==> config.mk <==
export PLATFORM = asap7
export DESIGN_NAME = cam_sccb_config
export DESIGN_NICKNAME = d
export VERILOG_FILES = /design/src/rtl/cam_cfg_pkg.sv /design/src/rtl/sccb_write3.sv /design/src/rtl/cam_sccb_config.sv
export SDC_FILE = /design/constraint.sdc
export NUM_CORES = 1
export LEC_CHECK = 0
export ABC_AREA = 1
export BUFFER_PORTS_ARGS = -buffer_cell BUFx2_ASAP7_75t_R
export CAP_MARGIN = 0
export CORE_AREA = 1 1 15.2 15.4
export CORNER = WC
export DETAILED_ROUTE_END_ITERATION = 6
export DIE_AREA = 0 0 16.2 16.4
export HOLD_SLACK_MARGIN = 12.0
export PLACE_DENSITY = 0.7
export SLEW_MARGIN = 20
export SYNTH_ARGS = -nofsm -noshare
export SYNTH_HDL_FRONTEND = slang
export SYNTH_SLANG_ARGS = --single-unit
==> constraint.sdc <==
# times in ps, capacitances in fF
create_clock -name clk_i -period 830 [get_ports clk_i]
set_input_delay 83 -clock clk_i [delete_from_list [all_inputs] [get_ports clk_i]]
set_output_delay 83 -clock clk_i [all_outputs]
set_load 2 [all_outputs]
==> src/rtl/cam_cfg_pkg.sv <==
// Shared definitions for the OV7670 SCCB configuration sequencer:
// table markers, default device ID and the FSM state encodings.
package cam_cfg_pkg;

    localparam logic [15:0] TBL_END       = 16'hFFFF;
    localparam logic [7:0]  TBL_DELAY_HI  = 8'hFE;
    localparam logic [7:0]  DEVICE_ID_DEF = 8'h42;

    typedef enum logic [3:0] {
        ST_IDLE,
        ST_FETCH,
        ST_WAIT1,
        ST_DECODE,
        ST_XFER,
        ST_GAP,
        ST_DELAY,
        ST_NEXT,
        ST_DONE
    } cfg_state_e;

    typedef enum logic [1:0] {
        WR_IDLE,
        WR_START,
        WR_BITS,
        WR_STOP
    } wr_state_e;

    // Integer divide that never yields a zero-length period.
    function automatic logic [31:0] div_min1(input int unsigned num, input int unsigned den);
        logic [31:0] q;
        q = num / den;
        return (q == 32'd0) ? 32'd1 : q;
    endfunction

endpackage

==> src/rtl/sccb_write3.sv <==
// 3-phase SCCB write engine: START, id/addr/data bytes each followed by a
// released don't-care bit, then STOP. Every bit slot is four quarter ticks.
//
// state    | meaning
// WR_IDLE  | bus idle (SIOC high, SIOD released), waiting for go
// WR_START | SIOD low with SIOC high in q0, SIOC falls in q1
// WR_BITS  | 27 slots: 3 x (8 data bits MSB first + 1 released bit)
// WR_STOP  | SIOC rises in q1 with SIOD low, SIOD released from q2
module sccb_write3
    import cam_cfg_pkg::*;
(
    input  logic       clk_i,
    input  logic       rst_i,
    input  logic       go_i,
    input  logic [7:0] id_i,
    input  logic [7:0] addr_i,
    input  logic [7:0] data_i,
    input  logic       tick_i,
    output logic       sioc_o,
    output logic       siod_pull_low_o,
    output logic       done_o
);

    wr_state_e   state_q, state_d;
    logic [1:0]  qtr_q, qtr_d;
    logic [3:0]  pos_q, pos_d;
    logic [1:0]  byte_q, byte_d;
    logic [23:0] sh_q, sh_d;
    logic        slot_end;

    assign slot_end = tick_i && (qtr_q == 2'd3);

    always_ff @(posedge clk_i) begin
        if (rst_i) begin
            state_q <= WR_IDLE;
            qtr_q   <= 2'd0;
            pos_q   <= 4'd0;
            byte_q  <= 2'd0;
            sh_q    <= 24'd0;
        end else begin
            state_q <= state_d;
            qtr_q   <= qtr_d;
            pos_q   <= pos_d;
            byte_q  <= byte_d;
            sh_q    <= sh_d;
        end
    end

    always_comb begin
        state_d = state_q;
        qtr_d   = qtr_q;
        pos_d   = pos_q;
        byte_d  = byte_q;
        sh_d    = sh_q;
        if (tick_i && (state_q != WR_IDLE)) begin
            qtr_d = qtr_q + 2'd1;
        end
        unique case (state_q)
            WR_IDLE: begin
                if (go_i) begin
                    state_d = WR_START;
                    qtr_d   = 2'd0;
                    pos_d   = 4'd0;
                    byte_d  = 2'd0;
                    sh_d    = {id_i, addr_i, data_i};
                end
            end
            WR_START: begin
                if (slot_end) state_d = WR_BITS;
            end
            WR_BITS: begin
                if (slot_end) begin
                    if (pos_q == 4'd8) begin
                        pos_d = 4'd0;
                        if (byte_q == 2'd2) state_d = WR_STOP;
                        else                byte_d  = byte_q + 2'd1;
                    end else begin
                        pos_d = pos_q + 4'd1;
                        sh_d  = {sh_q[22:0], 1'b0};
                    end
                end
            end
            WR_STOP: begin
                if (slot_end) state_d = WR_IDLE;
            end
            default: state_d = WR_IDLE;
        endcase
    end

    always_comb begin
        sioc_o          = 1'b1;
        siod_pull_low_o = 1'b0;
        done_o          = 1'b0;
        unique case (state_q)
            WR_START: begin
                sioc_o          = (qtr_q == 2'd0);
                siod_pull_low_o = 1'b1;
            end
            WR_BITS: begin
                sioc_o          = (qtr_q == 2'd1) || (qtr_q == 2'd2);
                siod_pull_low_o = (pos_q != 4'd8) && !sh_q[23];
            end
            WR_STOP: begin
                sioc_o          = (qtr_q != 2'd0);
                siod_pull_low_o = (qtr_q <= 2'd1);
                done_o          = slot_end;
            end
            default: ;
        endcase
    end

endmodule

==> src/rtl/cam_sccb_config.sv <==
// OV7670 power-up configuration sequencer: walks an external register table
// and issues one SCCB write per entry, honouring delay and end markers.
//
// state     | meaning
// ST_IDLE   | post-reset, waiting for start
// ST_FETCH  | rom_addr presented to the table
// ST_WAIT1  | table read latency
// ST_DECODE | classify entry: end / delay / register write
// ST_XFER   | SCCB frame in flight
// ST_GAP    | 4 quarter ticks of idle bus after a frame
// ST_DELAY  | millisecond wait from a delay marker
// ST_NEXT   | advance to the next entry or finish at the last address
// ST_DONE   | configuration complete, waiting for a restart
module cam_sccb_config
    import cam_cfg_pkg::*;
#(
    parameter int unsigned CLK_FREQ_HZ  = 25_000_000,
    parameter int unsigned SCCB_FREQ_HZ = 100_000,
    parameter logic [7:0]  DEVICE_ID    = DEVICE_ID_DEF,
    parameter int unsigned ROM_AW       = 8
) (
    input  logic              clk_i,
    input  logic              rst_i,
    input  logic              start_i,
    output logic [ROM_AW-1:0] rom_addr_o,
    input  logic [15:0]       rom_data_i,
    output logic              sioc_o,
    output logic              siod_pull_low_o,
    output logic              busy_o,
    output logic              done_o
);

    localparam logic [31:0]       DIV       = div_min1(CLK_FREQ_HZ, 4 * SCCB_FREQ_HZ);
    localparam logic [31:0]       MS_DIV    = div_min1(CLK_FREQ_HZ, 1000);
    localparam logic [ROM_AW-1:0] ADDR_LAST = '1;

    cfg_state_e        state_q, state_d;
    logic [ROM_AW-1:0] addr_q, addr_d;
    logic [31:0]       tick_cnt_q, tick_cnt_d;
    logic [31:0]       ms_cyc_q, ms_cyc_d;
    logic [7:0]        ms_q, ms_d;
    logic [1:0]        gap_q, gap_d;
    logic              tick;
    logic              running;
    logic              is_end, is_delay;
    logic              wr_go, wr_done;

    assign is_end   = (rom_data_i == TBL_END);
    assign is_delay = (rom_data_i[15:8] == TBL_DELAY_HI);
    assign running  = (state_q != ST_IDLE) && (state_q != ST_DONE);

    // Quarter-bit down-counter; parked at zero while the walker is idle.
    always_comb begin
        tick       = 1'b0;
        tick_cnt_d = 32'd0;
        if (running) begin
            if (tick_cnt_q == 32'd0) begin
                tick       = 1'b1;
                tick_cnt_d = DIV - 32'd1;
            end else begin
                tick_cnt_d = tick_cnt_q - 32'd1;
            end
        end
    end

    always_ff @(posedge clk_i) begin
        if (rst_i) begin
            state_q    <= ST_IDLE;
            addr_q     <= '0;
            tick_cnt_q <= 32'd0;
            ms_cyc_q   <= 32'd0;
            ms_q       <= 8'd0;
            gap_q      <= 2'd0;
        end else begin
            state_q    <= state_d;
            addr_q     <= addr_d;
            tick_cnt_q <= tick_cnt_d;
            ms_cyc_q   <= ms_cyc_d;
            ms_q       <= ms_d;
            gap_q      <= gap_d;
        end
    end

    always_comb begin
        state_d  = state_q;
        addr_d   = addr_q;
        ms_cyc_d = ms_cyc_q;
        ms_d     = ms_q;
        gap_d    = gap_q;
        unique case (state_q)
            ST_IDLE, ST_DONE: begin
                if (start_i) begin
                    state_d = ST_FETCH;
                    addr_d  = '0;
                end
            end
            ST_FETCH: state_d = ST_WAIT1;
            ST_WAIT1: state_d = ST_DECODE;
            ST_DECODE: begin
                if (is_end) begin
                    state_d = ST_DONE;
                end else if (is_delay) begin
                    ms_d     = rom_data_i[7:0];
                    ms_cyc_d = MS_DIV - 32'd1;
                    state_d  = (rom_data_i[7:0] == 8'd0) ? ST_NEXT : ST_DELAY;
                end else begin
                    state_d = ST_XFER;
                end
            end
            ST_XFER: begin
                if (wr_done) begin
                    state_d = ST_GAP;
                    gap_d   = 2'd3;
                end
            end
            ST_GAP: begin
                if (tick) begin
                    if (gap_q == 2'd0) state_d = ST_NEXT;
                    else               gap_d   = gap_q - 2'd1;
                end
            end
            ST_DELAY: begin
                if (ms_cyc_q == 32'd0) begin
                    ms_cyc_d = MS_DIV - 32'd1;
                    ms_d     = ms_q - 8'd1;
                    if (ms_q == 8'd1) state_d = ST_NEXT;
                end else begin
                    ms_cyc_d = ms_cyc_q - 32'd1;
                end
            end
            ST_NEXT: begin
                // The last table slot ends the walk rather than wrapping to 0.
                if (addr_q == ADDR_LAST) begin
                    state_d = ST_DONE;
                end else begin
                    addr_d  = addr_q + 1'b1;
                    state_d = ST_FETCH;
                end
            end
            default: state_d = ST_IDLE;
        endcase
    end

    always_comb begin
        busy_o     = running;
        done_o     = (state_q == ST_DONE);
        wr_go      = (state_q == ST_DECODE) && !is_end && !is_delay;
        rom_addr_o = addr_q;
    end

    sccb_write3 u_write3 (
        .clk_i           (clk_i),
        .rst_i           (rst_i),
        .go_i            (wr_go),
        .id_i            (DEVICE_ID),
        .addr_i          (rom_data_i[15:8]),
        .data_i          (rom_data_i[7:0]),
        .tick_i          (tick),
        .sioc_o          (sioc_o),
        .siod_pull_low_o (siod_pull_low_o),
        .done_o          (wr_done)
    );

endmodule

==> asap7_excerpts/config.mk <==
# From asap7/config.mk (excerpt)
# A value set with ?= is a default, which the design's own settings replace.
export DONT_USE_CELLS          = *x1p*_ASAP7* *xp*_ASAP7*
export DONT_USE_CELLS          += SDF* ICG*
export MIN_ROUTING_LAYER       ?= M2
export MIN_CLK_ROUTING_LAYER   ?= M4
export MAX_ROUTING_LAYER       ?= M7
==> asap7_excerpts/tech.lef <==
# From asap7/lef/asap7_tech_1x_201209.lef (excerpt)
LAYER M2
  TYPE ROUTING ;
  DIRECTION HORIZONTAL ;
  WIDTH 0.018 ;
  PITCH 0.045 0.036 ;
END M2
LAYER M3
  TYPE ROUTING ;
  DIRECTION VERTICAL ;
  PITCH 0.036 ;
  WIDTH 0.018 ;
END M3
LAYER M4
  TYPE ROUTING ;
  DIRECTION HORIZONTAL ;
  PITCH 0.048 ;
  WIDTH 0.024 ;
END M4
LAYER M5
  TYPE ROUTING ;
  DIRECTION VERTICAL ;
  PITCH 0.048 ;
  WIDTH 0.024 ;
END M5
LAYER M6
  TYPE ROUTING ;
  DIRECTION HORIZONTAL ;
  PITCH 0.064 ;
  WIDTH 0.032 ;
END M6
LAYER M7
  TYPE ROUTING ;
  DIRECTION VERTICAL ;
  PITCH 0.064 ;
  WIDTH 0.032 ;
  TYPE ROUTING ;
  DIRECTION VERTICAL ;
END M7
# From asap7/lef/asap7sc7p5t_28_R_1x_220121a.lef (excerpt)
SITE asap7sc7p5t
  CLASS CORE ;
  SIZE 0.054 BY 0.270 ;
END asap7sc7p5t
==> asap7_excerpts/setRC.tcl <==
# From asap7/setRC.tcl (excerpt)
# kohm/um and fF/um, for estimates until the routed wires are extracted.
set_layer_rc -layer M2 -resistance 4.62311E-02 -capacitance 1.84542E-01
set_layer_rc -layer M3 -resistance 3.63251E-02 -capacitance 1.53955E-01
set_layer_rc -layer M4 -resistance 2.03083E-02 -capacitance 1.89434E-01
set_layer_rc -layer M5 -resistance 1.93005E-02 -capacitance 1.71593E-01
set_layer_rc -layer M6 -resistance 1.18619E-02 -capacitance 1.76146E-01
set_layer_rc -layer M7 -resistance 1.25311E-02 -capacitance 1.47030E-01
set_wire_rc -signal -resistance 3.23151E-02 -capacitance 1.73323E-01
set_wire_rc -clock -resistance 5.13971E-02 -capacitance 1.44549E-01
==> asap7_excerpts/cells.lib <==
/* An excerpt, not the whole library; the values are those that the flow read. It holds, for a
   selection of cell families, the type with the most total area after synthesis of the first run.
   Some cells of the worst setup path after synthesis of the first run are included. Some of that
   path's arcs have their delay table, with only the index points near the path's slews and loads.
   Where several tables fit an arc's edges, the slowest sets its delay; tables that set no delay on
   this path are left out. Further tables are examples, with their first few index points only. All
   files have the units and conditions of the first. Other cells, attributes and tables are omitted.
   */
/* asap7/lib/NLDM/asap7sc7p5t_AO_RVT_SS_nldm_211120.lib.gz */
library (asap7sc7p5t_AO_RVT_SS_nldm_211120) {
  delay_model : table_lookup;
  capacitive_load_unit (1,ff);
  leakage_power_unit : "1pW";
  time_unit : "1ps";
  voltage_unit : "1V";
  nom_temperature : 100;
  nom_voltage : 0.63;
  operating_conditions (PVT_0P63V_100C) {
    process : 1;
    temperature : 100;
    voltage : 0.63;
  }
  cell (AOI21x1_ASAP7_75t_R) {
    area : 0.11664;
    leakage_power () {
      value : 1808.77;
    }
    pin (Y) {
      direction : output;
      function : "(!A1 * !B) + (!A2 * !B)";
    }
    pin (A1) {
      direction : input;
      capacitance : 1.02945;
    }
    pin (A2) {
      direction : input;
      capacitance : 0.885352;
    }
    pin (B) {
      direction : input;
      capacitance : 1.06635;
    }
  }
}
/* asap7/lib/NLDM/asap7sc7p5t_INVBUF_RVT_SS_nldm_220122.lib.gz */
library (asap7sc7p5t_INVBUF_RVT_SS_nldm_211120) {
  lu_table_template (delay_template_7x7_x1) {
    variable_1 : input_net_transition;
    variable_2 : total_output_net_capacitance;
  }
  cell (BUFx6f_ASAP7_75t_R) {
    area : 0.1458;
    pin (Y) {
      direction : output;
      function : "A";
      timing () {
        related_pin : "A";
        timing_sense : positive_unate;
        timing_type : combinational;
        cell_rise (delay_template_7x7_x1) {
          index_1 ("10, 20, 40, 80");
          index_2 ("11.52, 23.04");
          values ( \
            "32.9521, 45.683", \
            "36.5101, 49.2132", \
            "43.1712, 55.8653", \
            "52.7456, 65.4894" \
          );
        }
      }
    }
    pin (A) {
      direction : input;
      capacitance : 1.11924;
    }
  }
}
/* asap7/lib/NLDM/asap7sc7p5t_OA_RVT_SS_nldm_211120.lib.gz */
library (asap7sc7p5t_OA_RVT_SS_nldm_211120) {
  lu_table_template (delay_template_7x7_x1) {
    variable_1 : input_net_transition;
    variable_2 : total_output_net_capacitance;
  }
  cell (OAI21x1_ASAP7_75t_R) {
    area : 0.11664;
    leakage_power () {
      value : 1909.21;
    }
    pin (Y) {
      direction : output;
      function : "(!A1 * !A2) + (!B)";
      timing () {
        related_pin : "B";
        timing_sense : negative_unate;
        timing_type : combinational;
        when : "(!A1 * A2)";
        cell_fall (delay_template_7x7_x1) {
          index_1 ("20, 40, 80");
          index_2 ("0.72, 1.44");
          values ( \
            "16.2831, 19.6217", \
            "21.2404, 25.5968", \
            "27.8851, 33.9448" \
          );
        }
      }
    }
    pin (A1) {
      direction : input;
      capacitance : 1.02824;
    }
    pin (A2) {
      direction : input;
      capacitance : 0.874367;
    }
    pin (B) {
      direction : input;
      capacitance : 1.16756;
    }
  }
}
/* asap7/lib/NLDM/asap7sc7p5t_SEQ_RVT_SS_nldm_220123.lib */
library (asap7sc7p5t_SEQ_RVT_SS_nldm_220123) {
  lu_table_template (delay_template_7x7) {
    variable_1 : input_net_transition;
    variable_2 : total_output_net_capacitance;
  }
  power_lut_template (passive_power_template_7x1) {
    variable_1 : input_transition_time;
  }
  cell (DFFHQNx1_ASAP7_75t_R) {
    area : 0.2916;
    leakage_power () {
      value : 3148.24;
    }
    pin (QN) {
      direction : output;
      function : "IQN";
      timing () {
        related_pin : "CLK";
        timing_sense : non_unate;
        timing_type : rising_edge;
        cell_fall (delay_template_7x7) {
          index_1 ("5, 10");
          index_2 ("1.44, 2.88");
          values ( \
            "77.2515, 90.3294", \
            "79.0601, 92.1511" \
          );
        }
      }
    }
    pin (CLK) {
      direction : input;
      capacitance : 0.446638;
      internal_power () {
        when : "(!D * !QN)";
        fall_power (passive_power_template_7x1) {
          index_1 ("5, 10");
          values ( \
            "0.451302, 0.449199" \
          );
        }
      }
    }
    pin (D) {
      direction : input;
      capacitance : 0.524726;
    }
    ff (IQN,IQNN) {
      clocked_on : "CLK";
      next_state : "!D";
    }
  }
}
/* asap7/lib/NLDM/asap7sc7p5t_SIMPLE_RVT_SS_nldm_211120.lib.gz */
library (asap7sc7p5t_SIMPLE_RVT_SS_nldm_211120) {
  lu_table_template (delay_template_7x7_x1) {
    variable_1 : input_net_transition;
    variable_2 : total_output_net_capacitance;
  }
  cell (NAND2x1_ASAP7_75t_R) {
    area : 0.08748;
    leakage_power () {
      value : 1019.9;
    }
    pin (Y) {
      direction : output;
      function : "(!A) + (!B)";
    }
    pin (A) {
      direction : input;
      capacitance : 0.924899;
    }
    pin (B) {
      direction : input;
      capacitance : 0.924444;
    }
  }
  cell (NOR2x1_ASAP7_75t_R) {
    area : 0.08748;
    leakage_power () {
      value : 1352.53;
    }
    pin (Y) {
      direction : output;
      function : "(!A * !B)";
      timing () {
        related_pin : "B";
        timing_sense : negative_unate;
        timing_type : combinational;
        cell_fall (delay_template_7x7_x1) {
          index_1 ("40, 80");
          index_2 ("5.76, 11.52, 23.04");
          values ( \
            "48.0459, 75.9674, 131.651", \
            "63.4005, 91.3216, 146.939" \
          );
        }
      }
    }
    pin (A) {
      direction : input;
      capacitance : 0.940205;
    }
    pin (B) {
      direction : input;
      capacitance : 0.955654;
    }
  }
}
==> Use of the excerpt's cells after synthesis of the first run <==
{ "synth_cell_usage": {"columns": ["cell", "count", "total_area_um2"], "rows": [
  ["DFFHQNx1", 120, 34.992],
  ["NAND2x1", 119, 10.410],
  ["AOI21x1", 87, 10.148],
  ["NOR2x1", 106, 9.273],
  ["OAI21x1", 67, 7.815],
  ["BUFx6f", 5, 0.729],
  ["types not in the excerpt (25)", 411, 34.992],
  ["total", 915, 108.359]
]} }

==> Worst setup path after synthesis of the first run, arc by arc <==
OpenSTA, ideal clock, no wires.
{ "synth_path_start": {"path_kind": "reg-to-reg", "launch_clk_at_ps": 0.0} }
{ "synth_arcs": {"columns": ["cell", "pins", "edges", "input_transition_ps", "load_fF", "arc_delay_ps"], "rows": [
  ["DFFHQNx1", "CLK -> QN", "rise -> fall", 0.0, 2.82, 87.9],
  ["NAND2x1", "A -> Y", "fall -> rise", 54.3, 2.78, 46.5],
  ["NOR2x1", "A -> Y", "rise -> fall", 57.3, 1.43, 32.8],
  ["NAND2x1", "B -> Y", "fall -> rise", 32.4, 3.56, 40.8],
  ["NOR2x1", "B -> Y", "rise -> fall", 64.2, 6.39, 60.4],
  ["NAND3x1", "B -> Y", "fall -> rise", 78.3, 1.24, 44.9],
  ["NOR3x1", "A -> Y", "rise -> fall", 47.2, 1.81, 31.8],
  ["AOI21x1", "A2 -> Y", "fall -> rise", 37.1, 0.59, 21.2],
  ["BUFx5", "A -> Y", "rise -> rise", 28.9, 9.03, 46.7],
  ["BUFx6f", "A -> Y", "rise -> rise", 34.7, 11.67, 41.6],
  ["OAI21x1", "B -> Y", "rise -> fall", 33.9, 0.88, 20.7],
  ["AOI21x1", "A2 -> Y", "fall -> rise", 21.8, 0.52, 17.9]
]} }
{ "synth_capture": {"arrival_time_ps": 493.0, "required_time_ps": 800.1, "slack_ps": 307.1} }

==> impl_metrics.json, run 1 <==
{
  "status": "finished, final reports clean",
  "rsz0062_at_grt": "no",
  "placed_area_um2": 111,
  "pwr-share-clk_pct": 28.1,
  "slew_violations": 0,
  "synth_area_leaders": "DFFHQNx1 32%, NAND2x1 9.6%, AOI21x1 9.4%, NOR2x1 8.6%, OAI21x1 7.2%",
  "wl_m2_um": 783,
  "drtIter0Drc": 146,
  "report.final.setup_viol": 0,
  "io_buffers": 30,
  "synth_nets": 934,
  "grt_first_pass_wirelength_um": 3010,
  "clk_pin_slew_worst_paths_ps": 23,
  "drtAntennaViolNets": 0,
  "drive_above_1_share_pct": 19.9,
  "synth-seq-cells": 120,
  "grt_overflow_total": 0,
  "grt_max_degree": 35,
  "start_kind": "flop",
  "critical_path_depth": 10,
  "combPwrFrac_pct": 43.2,
  "drc": 0,
  "gp_congestion": 0.547,
  "yosys_warnings": 1,
  "dpl.hpwl_um": 1260,
  "synth_area_um2": 108,
  "drt-vias-per-instance": 6.80,
  "cts_tree": "built",
  "finalCritPeriodShare_pct": 80.7,
  "power.internal_mw": 0.420,
  "tns_ps": 0,
  "worstHoldPathType": "in -> reg",
  "nFillCells": 1128,
  "ys_seq_area_share_pct": 32.3,
  "worstSetupEndpoint": "u_write3.sh_q[0]$_SDFFE_PP0P_",
  "final_cell_area_um2": 119,
  "ctsHoldBuffers": 0,
  "critPathTopFamily": "simple AND/OR/NAND/NOR gates",
  "p_switching_mw": 0.264,
  "vias": 7186,
  "cp_max_fo": 24,
  "p_leak_nw": 1560,
  "yosysTopAreaCell": "DFFHQNx1",
  "tightest_slew_ps": 232,
  "reg2reg_from": "tick_cnt_q[0]$_SDFF_PP0_",
  "ir_drop_mv": 2.30,
  "fin_nets": 957,
  "row_count": 53,
  "ff2ff_setup_slack_ps": 161,
  "ff2ff_path_depth": 10,
  "cts_resized": 0,
  "routed_wl_um": 1760,
  "cp_slowest_cell": "NOR2x2",
  "max-clock-path-buffers": 2,
  "timing.rr.end": "u_write3.sh_q[0]$_SDFFE_PP0P_",
  "fp.coreArea_um2": 202,
  "synthDistinctLibCells": 31,
  "cp_data_required_time_ps": 938,
  "wl_m4_um": 101,
  "wl_m3_um": 846,
  "endpoint_kind": "flop",
  "die_w_um": 16.2,
  "routedWlPerCell_um": 1.67,
  "power.density_nw_per_um2": 5790,
  "grt_pass1_vias": 6767,
  "critPathLaunch": "tick_cnt_q[0]$_SDFF_PP0_",
  "synthesis.instances": 915,
  "cts.sinks": 120,
  "clockRootBuffer": "BUFx4",
  "areaGrowthSynthToFinish_pct": 9.39,
  "synth_area_per_cell_um2": 0.118,
  "slew_headroom_pct": 27.3,
  "cp.arrival_ps": 777,
  "fmax_mhz": 1490,
  "seqPwrFrac_pct": 28.7,
  "die_area_um2": 266,
  "skew_ps": 8.65,
  "switching_share_pct": 38.5,
  "clkLatencyLatePin_ps": 123,
  "track_usage_pct": 8.51,
  "min_period_ps": 669,
  "crit_path_frequent_cell": "NOR2x2",
  "cts_made_buffers": 17,
  "firstDrtPassIters": 4,
  "worst_path_largest_cell_delay_ps": 132,
  "path_buf_inv": 0,
  "synth.top_cell.area_share_pct": 32.3,
  "crit_type": "reg -> reg",
  "cts_htree_levels": 4,
  "start_util_pct": 53.5,
  "hold_viol_final": 0,
  "max-cap-violations": 0,
  "antenna_cells": 0,
  "io_pins": 31,
  "die_h_um": 16.4,
  "crit_chain": "NAND2x2 -> NOR2x2 -> NAND2x2 -> NOR2x2 -> NAND3x2 -> OAI21x1 -> NAND3x2 -> NOR2x2 -> NAND2x1 -> AOI21x1",
  "cts_setup_buffers": 0
}
-- cell usage in the layout (no fill, tap or decap), types with 15 or more instances in the layout --
cell type	Yosys	final
AND2x2	45	45
AOI21x1	87	87
INVx1	107	107
OR3x1	21	21
OAI21x1	67	67
OA21x2	43	43
AND3x1	48	48
NAND3x1	15	15
DFFHQNx1	120	120
AO21x1	47	47
NAND2x1	119	119
NOR2x1	106	106
BUFx2	33	38
BUFx10	0	17
-- synthesized netlist by cell type (all sizes together) --
cell    instances
AND4           14
OAI21          67
XNOR2           2
NAND2         121
OA21           43
AOI21          87
AND2           45
AOI22           2
XOR2           11
AO22            1
AO32            1
AOI211          1
NAND3          17
NOR2          109
BUF            41
OR4             4
OA22            2
DFFHQN        120
OA211           1
AND3           48
OR3            21
AO21           47
INV           108
NOR3            2
-- worst reg2reg max path, delay by kind of cell (launching register included) --
family	cells	stage delay, ps
AND/OR/NAND/NOR	8	503
flip-flops	1	99
AO/OA/AOI/OAI	2	55
-- stage by stage --
stage                     power [mW]  hold slack, ps  cells  worst slack [ps]  util (%)
final                          0.686            28.6   1057               161      58.5
after global routing           0.712            23.5   1057               129      58.5
after CTS                      0.690            25.7   1055               162      58.4
after detailed placement       0.499            93.0   1023               171      55.0
after global placement         0.497            91.8   1020               179      54.8
after floorplan                0.475            88.0    915               307         -
-- per-layer routing --
layer | track usage (%) | share of wire (%)
M2 | 20.5 | 44
M3 | 16.8 | 48
M4 | 2.32 | 5.7
M5 | 1.80 | 1.6
M6 | 0 | 0
M7 | 0 | 0
-- flip-flops by register name, summed over array words and instances, names as in the netlist --
signal,count
gap_q,2
ms_cyc_q,32
ms_q,8
rom_addr_o,8
state_q,4
tick_cnt_q,32
u_write3.byte_q,2
u_write3.pos_q,4
u_write3.qtr_q,2
u_write3.sh_q,24
u_write3.state_q,2
-- worst min path at each step --
stage,to,startpoint,slack [ps],depth (start not counted)
after detailed placement,u_write3.pos_q[3]$_SDFFE_PP0P_,u_write3.pos_q[3]$_SDFFE_PP0P_,93,1
after global placement,u_write3.sh_q[13]$_SDFFE_PP0P_,u_write3.sh_q[13]$_SDFFE_PP0P_,92,3
after global routing,u_write3.sh_q[15]$_SDFFE_PP0P_,rom_data_i[15],23,4
after CTS,u_write3.sh_q[15]$_SDFFE_PP0P_,rom_data_i[15],26,4
final,u_write3.sh_q[15]$_SDFFE_PP0P_,rom_data_i[15],29,4
after floorplan,u_write3.pos_q[3]$_SDFFE_PP0P_,u_write3.pos_q[3]$_SDFFE_PP0P_,88,1
-- final cells by class --
class | instances | area (um^2) | share of cell area (%)
Clock buffer | 25 | 6.27 | 5.29
Clock inverter | 7 | 0.656 | 0.554
Inverter | 108 | 4.74 | 4.00
Multi-Input combinational cell | 646 | 65.2 | 55.0
Sequential cell | 120 | 35.0 | 29.5
Tap cell | 106 | 3.09 | 2.61
Timing Repair Buffer | 45 | 3.59 | 3.03
-- power groups by stage --
| stage | Clock (mW) | Sequential, mW | Combinational [mW] |
|---|---|---|---|
| after floorplan | 0 | 0.199 | 0.277 |
| after global placement | 0 | 0.202 | 0.296 |
| after detailed placement | 0 | 0.202 | 0.297 |
| after CTS | 0.195 | 0.197 | 0.298 |
| after global routing | 0.199 | 0.199 | 0.314 |
| final | 0.193 | 0.197 | 0.296 |
-- kinds of logic (layout without fill, tap and decap cells) --
| kind of cell | count (synthesis) | after routing | share of synthesized area [%] |
|---|---|---|---|
| AO/OA/AOI/OAI | 252 | 252 | 25.5 |
| XOR/XNOR | 13 | 13 | 1.92 |
| AND/OR/NAND/NOR | 381 | 381 | 32.8 |
| buffers and inverters | 149 | 185 | 7.53 |
| flip-flops | 120 | 120 | 32.3 |
No activity file was read; power rests on OpenSTA's default activity.
==> run 2, diff against run 1 <==
==> constraint.sdc (replaced) <==
# times in ps, capacitances in fF
create_clock -name clk_i -period 655 [get_ports clk_i]
set_input_delay 65.5 -clock clk_i [delete_from_list [all_inputs] [get_ports clk_i]]
set_output_delay 65.5 -clock clk_i [all_outputs]
set_load 2 [all_outputs]
==> impl_metrics.json, run 2 (same netlist as run 1, synthesis figures left out) <==
{
  "timing.hold.ws_ps": 18.9,
  "crit_type": "reg -> reg",
  "antenna_cells": 0,
  "nFillCells": 1116,
  "regArea_um2": 35.0,
  "crit_chain": "NAND2x1 -> NOR2x1 -> NAND2x1 -> NOR2x1 -> NAND2x1 -> NOR2x1 -> NAND3x1 -> OAI21x1 -> BUFx2 -> NAND3x1 -> AOI21x1",
  "areaGrowthSynthToFinish_pct": 9.40,
  "grt_overflow_total": 0,
  "die_w_um": 16.2,
  "fin_nets": 967,
  "tns_ps": 0,
  "grt_first_pass_wirelength_um": 3030,
  "final_common_cell": "DFFHQNx1",
  "cp_max_fo": 8,
  "hold_viol_final": 0,
  "cp_data_required_time_ps": 764,
  "max-cap-violations": 0,
  "critPathTopFamily": "simple AND/OR/NAND/NOR gates",
  "drc": 0,
  "drtAntennaViolNets": 0,
  "p_total_mw": 0.843,
  "dpl.hpwl_um": 1260,
  "start_util_pct": 53.5,
  "cts_resized": 0,
  "clk_pin_slew_worst_paths_ps": 22,
  "io_buffers": 30,
  "combPwrFrac_pct": 44.8,
  "power.internal_mw": 0.514,
  "worst_path_largest_cell_delay_ps": 96,
  "grt_pass1_vias": 6781,
  "setup_slack_ps": 54.7,
  "vias": 7255,
  "path_buf_inv": 1,
  "wl_m2_um": 772,
  "cts.sinks": 120,
  "status": "finished, final reports clean",
  "reg_top3": "ms_cyc_q: 32 flops, tick_cnt_q: 32 flops, u_write3.sh_q: 24 flops",
  "pwr-share-clk_pct": 25.6,
  "drtIter0Drc": 169,
  "report.final.setup_viol": 0,
  "fp.coreArea_um2": 202,
  "max-clock-path-buffers": 2,
  "cts_htree_levels": 4,
  "clkLatencyLatePin_ps": 122,
  "cts_tree": "built",
  "pre_cts_slack_ps": 62.0,
  "drt-vias-per-instance": 6.81,
  "die_h_um": 16.4,
  "p_leak_nw": 1550,
  "gp_congestion": 0.562,
  "start_kind": "flop",
  "track_usage_pct": 8.60,
  "firstDrtPassIters": 4,
  "row_count": 53,
  "rsz0062_at_grt": "no",
  "fmax_mhz": 1670,
  "wl_m4_um": 116,
  "die_area_um2": 266,
  "finalCritPeriodShare_pct": 91.7,
  "multi_input_area_um2": 65.2,
  "ir_drop_mv": 2.74,
  "routed_wl_um": 1800,
  "cts_made_buffers": 17,
  "switching_share_pct": 38.8,
  "cp_slowest_cell": "DFFHQNx1",
  "routedWlPerCell_um": 1.69,
  "tightest_slew_ps": 228,
  "endpoint_kind": "flop",
  "grt_max_degree": 39,
  "skew_ps": 8.34,
  "slew_violations": 0,
  "io_pins": 31,
  "power.density_nw_per_um2": 7110,
  "final_util_pct": 58.6,
  "min_period_ps": 600,
  "wl_m3_um": 888,
  "cp.arrival_ps": 710,
  "drive_above_1_share_pct": 20.6,
  "clockRootBuffer": "BUFx4",
  "seqPwrFrac_pct": 29.6,
  "p_switching_mw": 0.327,
  "slew_headroom_pct": 28.8,
  "worstHoldPathType": "in -> reg",
  "final_cell_mix": "120 x DFFHQNx1, 119 x NAND2x1, 107 x INVx1, 106 x NOR2x1, 87 x AOI21x1"
}
## run 2: changes by cell type in the layout (fill, tap and decap cells not counted), sizes merged
cell  delta
BUF     +15
INV      -6
## run 2: final timing paths
check                           startpoint                            end  slack (ps)  cells past startpoint
min reg2reg  u_write3.sh_q[3]$_SDFFE_PP0P_  u_write3.sh_q[3]$_SDFFE_PP0P_          92                      3
min                          rom_data_i[4]  u_write3.sh_q[4]$_SDFFE_PP0P_          19                      4
max reg2reg       ms_cyc_q[4]$_SDFFE_PP0P_           ms_q[1]$_SDFFE_PP0P_          55                     11
max               ms_cyc_q[4]$_SDFFE_PP0P_           ms_q[1]$_SDFFE_PP0P_          55                     11
## run 2: timing repair
item / 4_1_cts / 5_1_grt
hold buffers: 6 / 2
setup buffers: 0 / 0
hold endpoints to repair: 16 / 2
## run 2: per-layer routing
layer	global-route usage [%]	share of wire [%]	vias up
M1	-	-	3055
M7	0	0	-
M3	16.9	49	238
M2	20.6	43	3939
M5	1.89	1.4	0
M4	2.48	6.4	23
M6	0	0	0
## run 2: layout make-up
class | instances | area share (%)
inverter | 108 | 4.00
clock inverter | 1 | 0.0615
tap | 106 | 2.61
timing repair buffer | 55 | 3.79
multi-input combinational | 646 | 55.0
sequential | 120 | 29.5
clock buffer | 30 | 5.03
## run 2: worst reg2reg max path, stage delays in order, from the launching register on
cell and delay (ps):
DFFHQNx1 96, NAND2x1 48, NOR2x1 35, NAND2x1 46
NOR2x1 69, NAND2x1 48, NOR2x1 37, NAND3x1 34
OAI21x1 45, BUFx2 75, NAND3x1 36, AOI21x1 19
## run 2: power by group through the flow
stage                     combinational (mW)  sequential (mW)  clock [mW]
after CTS                              0.378            0.250       0.218
after global placement                 0.375            0.256           0
final                                  0.378            0.250       0.216
after global routing                   0.399            0.252       0.224
after floorplan                        0.350            0.252           0
after detailed placement               0.376            0.256           0
## run 2: through the flow
stage / std cells / instance area [um^2]
5_1_grt: 1066 / 119
3_5_place_dp: 1025 / 111
3_3_place_gp: 1025 / 111
4_1_cts: 1062 / 118
2_1_floorplan: 915 / 108
6_report: 1066 / 119
==> run 3, diff against run 2 <==
--- a/config.mk
+++ b/config.mk
@@ -8,12 +8,14 @@
 export ABC_AREA = 1
 export BUFFER_PORTS_ARGS = -buffer_cell BUFx2_ASAP7_75t_R
 export CAP_MARGIN = 0
-export CORE_AREA = 1 1 15.2 15.4
+export CELL_PAD_IN_SITES_DETAIL_PLACEMENT = 1
+export CELL_PAD_IN_SITES_GLOBAL_PLACEMENT = 1
+export CORE_AREA = 1 1 16 16.2
 export CORNER = WC
 export DETAILED_ROUTE_END_ITERATION = 6
-export DIE_AREA = 0 0 16.2 16.4
+export DIE_AREA = 0 0 17 17.2
 export HOLD_SLACK_MARGIN = 12.0
-export PLACE_DENSITY = 0.7
+export PLACE_DENSITY = 0.78
 export SLEW_MARGIN = 20
 export SYNTH_ARGS = -nofsm -noshare
 export SYNTH_HDL_FRONTEND = slang
==> impl_metrics.json, run 3 (same netlist as run 1, synthesis figures left out) <==
{
  "status": "finished, final reports clean",
  "p_leak_nw": 1550,
  "ctsHoldBuffers": 8,
  "report.final.setup_viol": 0,
  "grt_overflow_total": 0,
  "max-cap-violations": 0,
  "fp.coreArea_um2": 226,
  "power.density_nw_per_um2": 7220,
  "slew_headroom_pct": 23.7,
  "die_area_um2": 292,
  "grt_pass1_vias": 7258,
  "fin_nets": 966,
  "hold_viol_final": 0,
  "die_h_um": 17.2,
  "final_common_cell": "DFFHQNx1",
  "firstDrtPassIters": 4,
  "clk_pin_slew_worst_paths_ps": 23,
  "final_util_pct": 52.5,
  "max-clock-path-buffers": 2,
  "drt-vias-per-instance": 6.97,
  "die_w_um": 17,
  "clockRootBuffer": "BUFx4",
  "cts_setup_buffers": 0,
  "cts_resized": 0,
  "nFillCells": 1620,
  "drtIter0Drc": 137,
  "fmax_mhz": 1690,
  "tns_ps": 0,
  "grt_max_degree": 53,
  "cts_htree_levels": 4,
  "endpoint_kind": "flop",
  "min_period_ps": 593,
  "routed_wl_um": 2000,
  "finalCritPeriodShare_pct": 90.5,
  "row_count": 56,
  "drive_above_1_share_pct": 20.6,
  "slew_violations": 0,
  "ir_drop_mv": 2.65,
  "cts.sinks": 120,
  "dpl.hpwl_um": 1390,
  "routedWlPerCell_um": 1.87,
  "tightest_slew_ps": 244,
  "cts_made_buffers": 17,
  "cp_data_required_time_ps": 761,
  "wl_m4_um": 106,
  "start_util_pct": 47.9,
  "grt_first_pass_wirelength_um": 3350,
  "cts_tree": "built",
  "skew_ps": 8.26,
  "io_pins": 31,
  "areaGrowthSynthToFinish_pct": 9.53,
  "track_usage_pct": 8.63,
  "crit_type": "reg -> reg",
  "wl_m3_um": 969,
  "routed.top_layer": "M5",
  "vias": 7470,
  "cp.arrival_ps": 699,
  "antenna_cells": 0,
  "gp_congestion": 0.527,
  "wl_m2_um": 903,
  "final_cell_mix": "120 x DFFHQNx1, 119 x NAND2x1, 107 x INVx1, 106 x NOR2x1, 87 x AOI21x1",
  "start_kind": "flop",
  "drtAntennaViolNets": 0,
  "reg_top3": "ms_cyc_q: 32 flops, tick_cnt_q: 32 flops, u_write3.sh_q: 24 flops",
  "rsz0062_at_grt": "no",
  "clkLatencyLatePin_ps": 123,
  "drc": 0,
  "timing.hold.ws_ps": 18.7,
  "worstHoldPathType": "in -> reg",
  "io_buffers": 30,
  "cp_max_fo": 24
}
run 3: routing by layer:
layer	vias to the layer above	global-route usage (%)
M1	3054	-
M2	4198	21.3
M3	197	17.1
M4	21	1.89
M5	0	1.72
M6	0	0
M7	-	0
run 3: worst paths after layout:
path,from,end,slack [ps],depth (start not counted)
setup / recovery,tick_cnt_q[0]$_SDFF_PP0_,u_write3.byte_q[0]$_SDFFE_PP0P_,62,11
setup reg to reg,tick_cnt_q[0]$_SDFF_PP0_,u_write3.byte_q[0]$_SDFFE_PP0P_,62,11
hold reg to reg,u_write3.sh_q[14]$_SDFFE_PP0P_,u_write3.sh_q[14]$_SDFFE_PP0P_,93,3
hold / removal,rom_data_i[3],u_write3.sh_q[3]$_SDFFE_PP0P_,19,4
run 3: cell type report:
type / count / area (um^2) / area share, %
Sequential cell: 120 / 35.0 / 29.5
Clock inverter: 8 / 0.758 / 0.639
Timing Repair Buffer: 54 / 4.08 / 3.44
Multi-Input combinational cell: 646 / 65.2 / 54.9
Tap cell: 112 / 3.27 / 2.75
Clock buffer: 24 / 5.64 / 4.75
Inverter: 108 / 4.74 / 3.99
run 3: through the flow:
stage / power [mW] / setup slack (ps) / area (um^2) / std cells
finish: 0.857 / 62.2 / 119 / 1072
CTS: 0.862 / 61.1 / 119 / 1071
global route: 0.891 / 34.2 / 119 / 1072
floorplan: 0.602 / 132 / 108 / 915
global placement: 0.631 / 79.6 / 112 / 1031
detailed placement: 0.636 / 66.8 / 112 / 1031
run 3: critical path, cell delays in order (launching register included):
cell and delay [ps]:
DFFHQNx1 100, NAND2x2 45, NOR2x2 37, NAND2x2 41, NOR2x2 49, NAND3x2 43
OAI21x1 34, NAND3x2 42, BUFx3 82, NOR2x1 49, NAND2x1 28, AOI21x1 16
run 3: where the power goes:
group	switching, mW	internal (mW)	leakage [nW]
combinational	0.237	0.141	1110
sequential	0.0241	0.226	306
clock	0.0785	0.149	132
